## src/rtl/rvx_pkg.sv

```systemverilog
// Shared types and constants for the rvx instruction prefetch buffer.
// Used by rvx_instruction_prefetch_buffer and its entry RAM.
package rvx_pkg;

    localparam int RVX_XLEN        = 32;
    localparam int RVX_INSTR_BYTES = 4;

    // Width of the in-flight and drop counters. It covers responses still
    // outstanding from several back-to-back redirects.
    localparam int RVX_CNT_W = 8;

    // One prefetch slot: fetch address, returned word and a data-present flag.
    typedef struct packed {
        logic [RVX_XLEN-1:0] addr;
        logic [RVX_XLEN-1:0] data;
        logic                filled;
    } rvx_entry_t;

    // Force a byte address onto a word boundary.
    function automatic logic [RVX_XLEN-1:0] rvx_word_align(input logic [RVX_XLEN-1:0] a);
        return {a[RVX_XLEN-1:2], 2'b00};
    endfunction

endpackage

```

## src/rtl/rvx_prefetch_checker.sv

```systemverilog
// Simulation checks for the prefetch buffer memory interface.
// A read response must never arrive while nothing is outstanding.
module rvx_prefetch_checker #(
    parameter int CNT_W = 8
) (
    input logic             clock,
    input logic             reset,
    input logic             mem_rresponse,
    input logic [CNT_W-1:0] inflight
);

    // A response with no outstanding request is a memory protocol error.
    a_no_orphan_response : assert property (
        @(posedge clock) disable iff (reset)
        mem_rresponse |-> (inflight != '0)
    );

endmodule

```

## src/rtl/rvx_prefetch_entry_ram.sv

```systemverilog
// FIFO_DEPTH x 65-bit prefetch slot array.
// A slot is reserved with its address when the request is issued. It is
// filled with data when the response returns and read at the head.
module rvx_prefetch_entry_ram
    import rvx_pkg::*;
#(
    parameter  int FIFO_DEPTH = 4,
    localparam int IDX_W      = $clog2(FIFO_DEPTH)
) (
    input  logic                clock,
    input  logic                reset,
    input  logic                clear,
    input  logic                reserve_en,
    input  logic [IDX_W-1:0]    reserve_idx,
    input  logic [RVX_XLEN-1:0] reserve_addr,
    input  logic                fill_en,
    input  logic [IDX_W-1:0]    fill_idx,
    input  logic [RVX_XLEN-1:0] fill_data,
    input  logic [IDX_W-1:0]    read_idx,
    output rvx_entry_t          read_entry
);

    rvx_entry_t entry_r [FIFO_DEPTH];

    // Slot storage: reset zeroes everything, clear only drops the data-present flags.
    always_ff @(posedge clock) begin
        if (reset) begin
            for (int i = 0; i < FIFO_DEPTH; i++) begin
                entry_r[i] <= '0;
            end
        end else if (clear) begin
            for (int i = 0; i < FIFO_DEPTH; i++) begin
                entry_r[i].filled <= 1'b0;
            end
        end else begin
            if (reserve_en) begin
                entry_r[reserve_idx].addr   <= reserve_addr;
                entry_r[reserve_idx].filled <= 1'b0;
            end
            if (fill_en) begin
                entry_r[fill_idx].data   <= fill_data;
                entry_r[fill_idx].filled <= 1'b1;
            end
        end
    end

    assign read_entry = entry_r[read_idx];

endmodule

```

## src/rtl/rvx_instruction_prefetch_buffer.sv

```systemverilog
// Instruction prefetch buffer. It keeps up to FIFO_DEPTH words requested or
// buffered ahead of the core, and it redirects on flush.
// Optional statistics counters: define RVX_PREFETCH_STATS_EN.
module rvx_instruction_prefetch_buffer
    import rvx_pkg::*;
#(
    parameter int                  FIFO_DEPTH    = 4,
    parameter logic [RVX_XLEN-1:0] RESET_ADDRESS = 32'h0000_0000
) (
    input  logic                clock,
    input  logic                reset,
    input  logic                flush,
    input  logic [RVX_XLEN-1:0] flush_address,
    output logic [RVX_XLEN-1:0] mem_address,
    output logic                mem_rrequest,
    input  logic [RVX_XLEN-1:0] mem_rdata,
    input  logic                mem_rresponse,
    output logic [RVX_XLEN-1:0] instr_address,
    output logic [RVX_XLEN-1:0] instr_data,
    output logic                instr_valid,
`ifdef RVX_PREFETCH_STATS_EN
    output logic [31:0]         stat_flushes,
    output logic [31:0]         stat_discarded,
`endif
    input  logic                instr_ready
);

    localparam int IDX_W = $clog2(FIFO_DEPTH);
    localparam int OCC_W = IDX_W + 1;

    logic [RVX_XLEN-1:0]  fetch_pc_r;
    logic [IDX_W-1:0]     issue_ptr_r;
    logic [IDX_W-1:0]     fill_ptr_r;
    logic [IDX_W-1:0]     read_ptr_r;
    logic [OCC_W-1:0]     occupancy_r;
    logic [RVX_CNT_W-1:0] inflight_r;
    logic [RVX_CNT_W-1:0] drop_r;

    logic       issue_s;
    logic       resp_ok_s;
    logic       fill_s;
    logic       discard_s;
    logic       pop_s;
    rvx_entry_t head_s;

    // Handshake decode for issue, response acceptance and pop.
    always_comb begin
        issue_s   = 1'b0;
        resp_ok_s = 1'b0;
        fill_s    = 1'b0;
        discard_s = 1'b0;
        pop_s     = 1'b0;
        if (!reset) begin
            issue_s   = !flush && (occupancy_r < OCC_W'(FIFO_DEPTH));
            // An orphan response (nothing outstanding) is ignored completely.
            resp_ok_s = mem_rresponse && (inflight_r != '0);
            fill_s    = resp_ok_s && (drop_r == '0) && !flush;
            discard_s = resp_ok_s && !fill_s;
            pop_s     = head_s.filled && instr_ready && !flush;
        end else begin
            issue_s = 1'b0;
        end
    end

    // Fetch PC, ring pointers and the occupancy/in-flight/drop counters.
    always_ff @(posedge clock) begin
        if (reset) begin
            fetch_pc_r  <= RESET_ADDRESS;
            issue_ptr_r <= '0;
            fill_ptr_r  <= '0;
            read_ptr_r  <= '0;
            occupancy_r <= '0;
            inflight_r  <= '0;
            drop_r      <= '0;
        end else if (flush) begin
            fetch_pc_r  <= rvx_word_align(flush_address);
            issue_ptr_r <= '0;
            fill_ptr_r  <= '0;
            read_ptr_r  <= '0;
            occupancy_r <= '0;
            // The in-flight count already includes responses doomed by an
            // earlier redirect, so every outstanding response is dropped.
            // resp_ok_s implies inflight_r >= 1, so this cannot underflow.
            inflight_r  <= inflight_r - RVX_CNT_W'(resp_ok_s);
            drop_r      <= inflight_r - RVX_CNT_W'(resp_ok_s);
        end else begin
            if (issue_s) begin
                issue_ptr_r <= issue_ptr_r + IDX_W'(1);
                fetch_pc_r  <= fetch_pc_r + RVX_XLEN'(RVX_INSTR_BYTES);
            end
            if (fill_s) begin
                fill_ptr_r <= fill_ptr_r + IDX_W'(1);
            end
            if (pop_s) begin
                read_ptr_r <= read_ptr_r + IDX_W'(1);
            end
            case ({issue_s, pop_s})
                2'b10:   occupancy_r <= occupancy_r + OCC_W'(1);
                2'b01:   occupancy_r <= occupancy_r - OCC_W'(1);
                default: occupancy_r <= occupancy_r;
            endcase
            inflight_r <= inflight_r + RVX_CNT_W'(issue_s) - RVX_CNT_W'(resp_ok_s);
            if (discard_s && (drop_r != '0)) begin
                drop_r <= drop_r - RVX_CNT_W'(1);
            end
        end
    end

    rvx_prefetch_entry_ram #(
        .FIFO_DEPTH (FIFO_DEPTH)
    ) u_entry_ram (
        .clock        (clock),
        .reset        (reset),
        .clear        (flush),
        .reserve_en   (issue_s),
        .reserve_idx  (issue_ptr_r),
        .reserve_addr (fetch_pc_r),
        .fill_en      (fill_s),
        .fill_idx     (fill_ptr_r),
        .fill_data    (mem_rdata),
        .read_idx     (read_ptr_r),
        .read_entry   (head_s)
    );

    rvx_prefetch_checker #(
        .CNT_W (RVX_CNT_W)
    ) u_checker (
        .clock         (clock),
        .reset         (reset),
        .mem_rresponse (mem_rresponse),
        .inflight      (inflight_r)
    );

    assign mem_rrequest  = issue_s;
    assign mem_address   = fetch_pc_r;
    assign instr_valid   = head_s.filled && !reset;
    assign instr_address = head_s.addr;
    assign instr_data    = head_s.data;

`ifdef RVX_PREFETCH_STATS_EN
    logic [31:0] stat_flushes_r;
    logic [31:0] stat_discarded_r;

    // Free-running event counters for redirects and discarded responses.
    always_ff @(posedge clock) begin
        if (reset) begin
            stat_flushes_r   <= 32'd0;
            stat_discarded_r <= 32'd0;
        end else begin
            if (flush) begin
                stat_flushes_r <= stat_flushes_r + 32'd1;
            end
            if (discard_s) begin
                stat_discarded_r <= stat_discarded_r + 32'd1;
            end
        end
    end

    assign stat_flushes   = stat_flushes_r;
    assign stat_discarded = stat_discarded_r;
`endif

endmodule

```

## config.mk

```make
export PLATFORM = ihp-sg13g2
export DESIGN_NAME = rvx_instruction_prefetch_buffer
export DESIGN_NICKNAME = d
export VERILOG_FILES = /design/src/rtl/rvx_pkg.sv /design/src/rtl/rvx_prefetch_checker.sv /design/src/rtl/rvx_prefetch_entry_ram.sv /design/src/rtl/rvx_instruction_prefetch_buffer.sv
export SDC_FILE = /design/constraint.sdc
export NUM_CORES = 1
export LEC_CHECK = 0
export ABC_AREA = 1
export BUFFER_PORTS_ARGS = -buffer_cell sg13g2_buf_2
export CAP_MARGIN = 20
export CORE_ASPECT_RATIO = 0.75
export CORE_MARGIN = 20
export CORE_UTILIZATION = 50
export DETAILED_ROUTE_END_ITERATION = 8
export PLACE_DENSITY = 0.72
export SYNTH_ARGS = -nofsm -noshare
export SYNTH_HDL_FRONTEND = slang
export SYNTH_SLANG_ARGS = --single-unit
```

## constraint.sdc

```tcl
create_clock -name clock -period 4.77 [get_ports clock]
set_clock_uncertainty 0.1 [all_clocks]
set_input_delay 0.954 -clock clock [delete_from_list [all_inputs] [get_ports clock]]
set_output_delay 0.954 -clock clock [all_outputs]
set_load 0.005 [all_outputs]
```

; Word-level counts from Yosys, hierarchy flattened
; Memory sizes are Yosys's and may differ from the RTL's. A register that Yosys moved wholly into a read port is not among the register bits.
; Index checks and enable logic that the tools add are counted.
[word_totals]
mem_bits_rw = 260
out_inout_bits = 98
elab_cells = 83
in_bits = 69
ff_bits = 57
memories = 1
[memory_table]
columns = name, words, word_bits, rd, rd_ports_with_merged_regs, write_ports, line_no
row1 = u_entry_ram.entry_r, 4, 65, 1, 1, 4, rvx_prefetch_entry_ram.sv:23  ; rvx_entry_t entry_r [FIFO_DEPTH];
[classes]
n_bitwise = 4
n_addsub = 10
n_eq_ne = 2
n_lt_le_gt_ge = 1
n_mux = 36
reduce_logical = 21
[ops]
columns = cell, count
row1 = $mux 65, 2
row2 = $reduce_or 65->1, 2
row3 = $mux 32, 2
row4 = $add 32x3->32 const B, 1
row5 = $mux 8, 3
row6 = $mux 1, 22
row7 = $reduce_bool 8->1, 2
row8 = $sub 8x1->8, 2
row9 = $logic_and 1x1->1, 9
row10 = $add 8x1->8, 1
row11 = $logic_not 8->1, 1
row12 = $mux 2, 4
row13 = $sub 8x1->8 const B, 1
row14 = $add 2x1->2 const B, 3
row15 = $mux 3, 2
row16 = $pmux 3 s2, 1
row17 = $reduce_bool 2->1, 3
row18 = $or 1x1->1, 4
row19 = $add 3x1->3 const B, 1
row20 = $logic_not 1->1, 3
row21 = $lt 3x3->1 const B, 1
row22 = $sub 3x1->3 const B, 1
row23 = $eq 2x1->1 const B, 1
row24 = $eq 2x2->1 const B, 1
row25 = $reduce_or 2->1, 1

; Logic depth before layout (Yosys ltp)
[logic_depth]
depth_word = 11
ltp_mapped = 19
ltp_nobuf = 18

; Cells and area by module
; Synthesis repeated with hierarchy kept, for this count alone.
[hier_totals]
cells_unflattened = 1958
hier_area_um2 = 29938.5
[modules_own_cells]
columns = mod, instances, cells_per_inst, seq_area_each_um2, area_per_inst_um2
row1 = rvx_prefetch_entry_ram, 1, 1515, 12737.1, 23802.5
row2 = rvx_instruction_prefetch_buffer, 1, 443, 2694.4, 6136.0

; Worst setup path after synthesis
; No wires, ideal clock.
[synth_timing]
kind = in2out
from = input port flush
to = output port mem_rrequest
setup_slack_ns = 2.016
t_arrival_ns = 1.700
cell_stages = 7
n_path_buf = 4
path_cell_list = buf_1 nor2_1 buf_1 inv_1 nor2_1 buf_1 buf_2
[synth_between]
elab_chain_cells = 3
[synth_lines]
columns = item, line_no
row1 = "start, declared", rvx_instruction_prefetch_buffer.sv:12  ; input logic flush,
row2 = $logic_not 1->1, rvx_instruction_prefetch_buffer.sv:54  ; issue_s = !flush && (occupancy_r < OCC_W'(FIFO_DEPTH));
row3 = $logic_and 1x1->1, rvx_instruction_prefetch_buffer.sv:54
row4 = $mux 1, rvx_instruction_prefetch_buffer.sv:53  ; if (!reset) begin
row5 = "end, declared", rvx_instruction_prefetch_buffer.sv:15  ; output logic mem_rrequest,
; No other way between the ends.

; Final worst setup path
[layout_timing]
from = register fetch_pc_r[3], in the netlist mem_address[3]
to = register fetch_pc_r[29], in the netlist mem_address[29]
[layout_between]
elab_chain_cells = 3
[layout_lines]
columns = item, line_no
row1 = "start, declared", rvx_instruction_prefetch_buffer.sv:31  ; logic [RVX_XLEN-1:0] fetch_pc_r;
row2 = "start signal, assigned", rvx_instruction_prefetch_buffer.sv:76  ; fetch_pc_r <= rvx_word_align(flush_address);
row3 = "start signal, assigned", rvx_instruction_prefetch_buffer.sv:89  ; fetch_pc_r <= fetch_pc_r + RVX_XLEN'(RVX_INSTR_BYTES);
row4 = $add 32x3->32, rvx_instruction_prefetch_buffer.sv:89
row5 = $mux 32, rvx_instruction_prefetch_buffer.sv:87  ; if (issue_s) begin
row6 = $mux 32, rvx_instruction_prefetch_buffer.sv:75  ; end else if (flush) begin
; No other way between the ends. The select of a mux whose other input is x is not followed.
; A chain may end at the register's enable or synchronous reset.

==> out/metrics.csv <==
metric,value,unit
gpl congestion,0.512,
clock buffer depth,3,
Area after DPL,0.0305,sq mm
Iter 0 DRT Violations,582,
NetSw,1.07,mW
Skew-Pair Late Insertion Delay,0.31,ns
Mapped Cells,1692,
power per cell area,191,mW/mm^2
Vias/cell,5.63,
largest cells by area after synthesis,"dfrbpq_1 57%, nand2_1 12%, o21ai_1 9.9%",
hpwl dp,44700,um
Avg WL per Cell,25.7,um
Initial Util,50.9,%
via count,12600,
post-CTS setup buffers,0,
clock power share,34.0,%
"Setup violations, final",0,
Routed Antenna Nets,0,
crit path launch type,flip-flop,
Area Overhead vs Synth,22.5,%
"Data arrival, critical path",3.51,ns
TritonCTS clock tree,built,
crit end category,flip-flop,
Die W,306,um
largest net degree at the start of global routing,9,
WP data required,4.85,ns
internal power,5.15,mW
drt total wl,57800,um
Rel. slew slack,85.3,%
Clock transition at path regs,0.03,ns
Buffers on Ports,160,
post-synthesis instance area,0.0266,sq mm
vias in the first global route,13200,
Sinks on Clock Net,309,
GRT Resource Usage Total,10.2,%
unrepaired setup endpoints after global routing,no,
io pins,167,
Critical Path Fanout Max,7,
worst vdd ir,0.00263,V
Die Y,240,um
Nets,2315,
Fin. Hold Viols,0,
DRC Markers,0,
synthesized area per cell,15.7,sq um
Synth Register Bits,309,
global-route wire length before repair,90100,um
sequential area share after synthesis,56.9,%
H-tree levels,3,
Final Instance Area,0.0326,sq mm
Total Neg Setup Slack,0,ns
Hold Buf Count CTS,0,
n_diodes,0,
Yosys cell types,27,
minimum clock period,3.43,ns
Reg power frac,59.1,%
total grt overflow,0,
# rows,52,
Root Driver,buf_8,
setup ws final,1.34,ns
clock buffer count from CTS,48,
pre-CTS setup slack,1.48,ns
TAP cells,0,
P_leak,1390,nW
Max Cap Viol,0,
top_reg_cell synth,dfrbpq_1,
post-cts sizing count,0,
Detailed Routing Iterations Pass 1,5,
"area leader, netlist",dfrbpq_1,
status,"finished, final reports clean",
area share of the largest cell type after synthesis,56.9,%
max-fanout violation count,0,
Hold Crit Class,flip-flop to flip-flop,
most frequent cell after synthesis,nand2_1,
Design Power,6.22,mW
worst slew pin tran,0.368,ns
share of cells above drive strength 1,9.71,%
final period utilization,72.0,%
CORE AREA,0.0523,sq mm
Setup CP Type,flip-flop to flip-flop,
die area,0.0734,sq mm
Net Sw Frac,17.3,%
combinational share of power,7.0,%
FMAX,291,MHz
initial antenna violation count,0,
count of pins over their slew limit,0,
Synth top cells by count,"433 x nand2_1, 309 x dfrbpq_1, 290 x o21ai_1",
Ys Warns,1,
worst max-delay path, stage by stage, from the launching register on:
cell,delay (ns)
dfrbpq_1,0.24
nand3_1,0.24
nor3_2,0.17
nand4_1,0.22
nor3_2,0.22
nand4_1,0.32
nor3_2,0.21
nand4_1,0.30
nor3_2,0.22
nand4_1,0.36
nor3_2,0.30
nand2_2,0.11
o21ai_1,0.10
nand3_1,0.11
a21oi_1,0.08
power by group through the flow:
stage | clock network [mW] | logic (mW) | registers [mW]
6_report | 2.11 | 0.434 | 3.68
5_1_grt | 2.22 | 0.490 | 3.68
4_1_cts | 2.13 | 0.431 | 3.67
3_5_place_dp | 0 | 0.426 | 3.70
3_3_place_gp | 0 | 0.417 | 3.70
2_1_floorplan | 0 | 0.305 | 3.68
through the flow:
| stage | cells | utilization [%] | hold WS, ns |
|---|---|---|---|
| 2_1_floorplan | 2003 | - | 0.168 |
| 3_3_place_gp | 2196 | 58.4 | 0.178 |
| 3_5_place_dp | 2196 | 58.4 | 0.181 |
| 4_1_cts | 2246 | 62.4 | 0.190 |
| 5_1_grt | 2246 | 62.4 | 0.197 |
| 6_report | 2246 | 62.4 | 0.188 |
state kept, by name (all words and copies together), names as in the netlist, named ones only:
name / count
read_ptr_r: 2
issue_ptr_r: 2
fill_ptr_r: 2
occupancy_r: 3
mem_address: 30
inflight_r: 8
drop_r: 8
u_entry_ram.entry_r: 252
layout by cell type (no fill, tap or decap):
master,instances
tiehi,309
nor3_2,5
a21o_1,18
nand3b_1,1
inv_2,2
buf_1,152
dfrbpq_1,309
a221oi_1,5
a21oi_1,179
nand3_1,24
nand2_1,433
buf_2,160
nand4_1,6
a22oi_1,67
buf_8,10
inv_1,111
nand2b_1,10
o21ai_1,290
nor3_1,17
nor2_1,52
xor2_1,11
nand2_2,1
nor2b_1,6
and2_1,6
buf_16,40
tielo,4
nor4_1,3
xnor2_1,15
kinds of logic (layout without fill, tap and decap cells):
| kind of cell | after synthesis | after routing | share of synthesized area [%] |
|---|---|---|---|
| simple gates | 564 | 564 | 16.1 |
| compound gates | 559 | 559 | 19.9 |
| flops | 309 | 309 | 56.9 |
| buf+inv | 232 | 475 | 5.61 |
| xor+xnor | 26 | 26 | 1.42 |
| other cells | 2 | 313 | 0.0546 |
area by class of cell:
class                   instances  area [sq um]
fillers                      2750         19700
flip-flops and latches        309         15100
multi-input cells            1149          9960
repair buffers                312          2550
tie cells                     313          2270
clock buffers                  50          2050
inverters                     113           619
path summary, 6_finish.rpt:
check                                   from  slack, ns                    endpoint  cells after the start
hold / removal    u_entry_ram.entry_r[0][51]       0.19  u_entry_ram.entry_r[0][51]                      2
setup / recovery              mem_address[3]       1.34             mem_address[29]                     14
setup reg to reg              mem_address[3]       1.34             mem_address[29]                     14
hold reg to reg   u_entry_ram.entry_r[0][51]       0.19  u_entry_ram.entry_r[0][51]                      2
routing by layer:
| metal | wire [um] | vias up | share of wire (%) | global-route usage [%] |
|---|---|---|---|---|
| Metal1 | - | 6697 | - | - |
| Metal2 | 29500 | 5736 | 51 | 23.5 |
| Metal3 | 27200 | 211 | 47 | 17.6 |
| Metal4 | 1090 | 3 | 1.9 | 0.151 |
| Metal5 | 17 | - | 0.029 | 0 |
No activity file was read; power rests on OpenSTA's default activity.
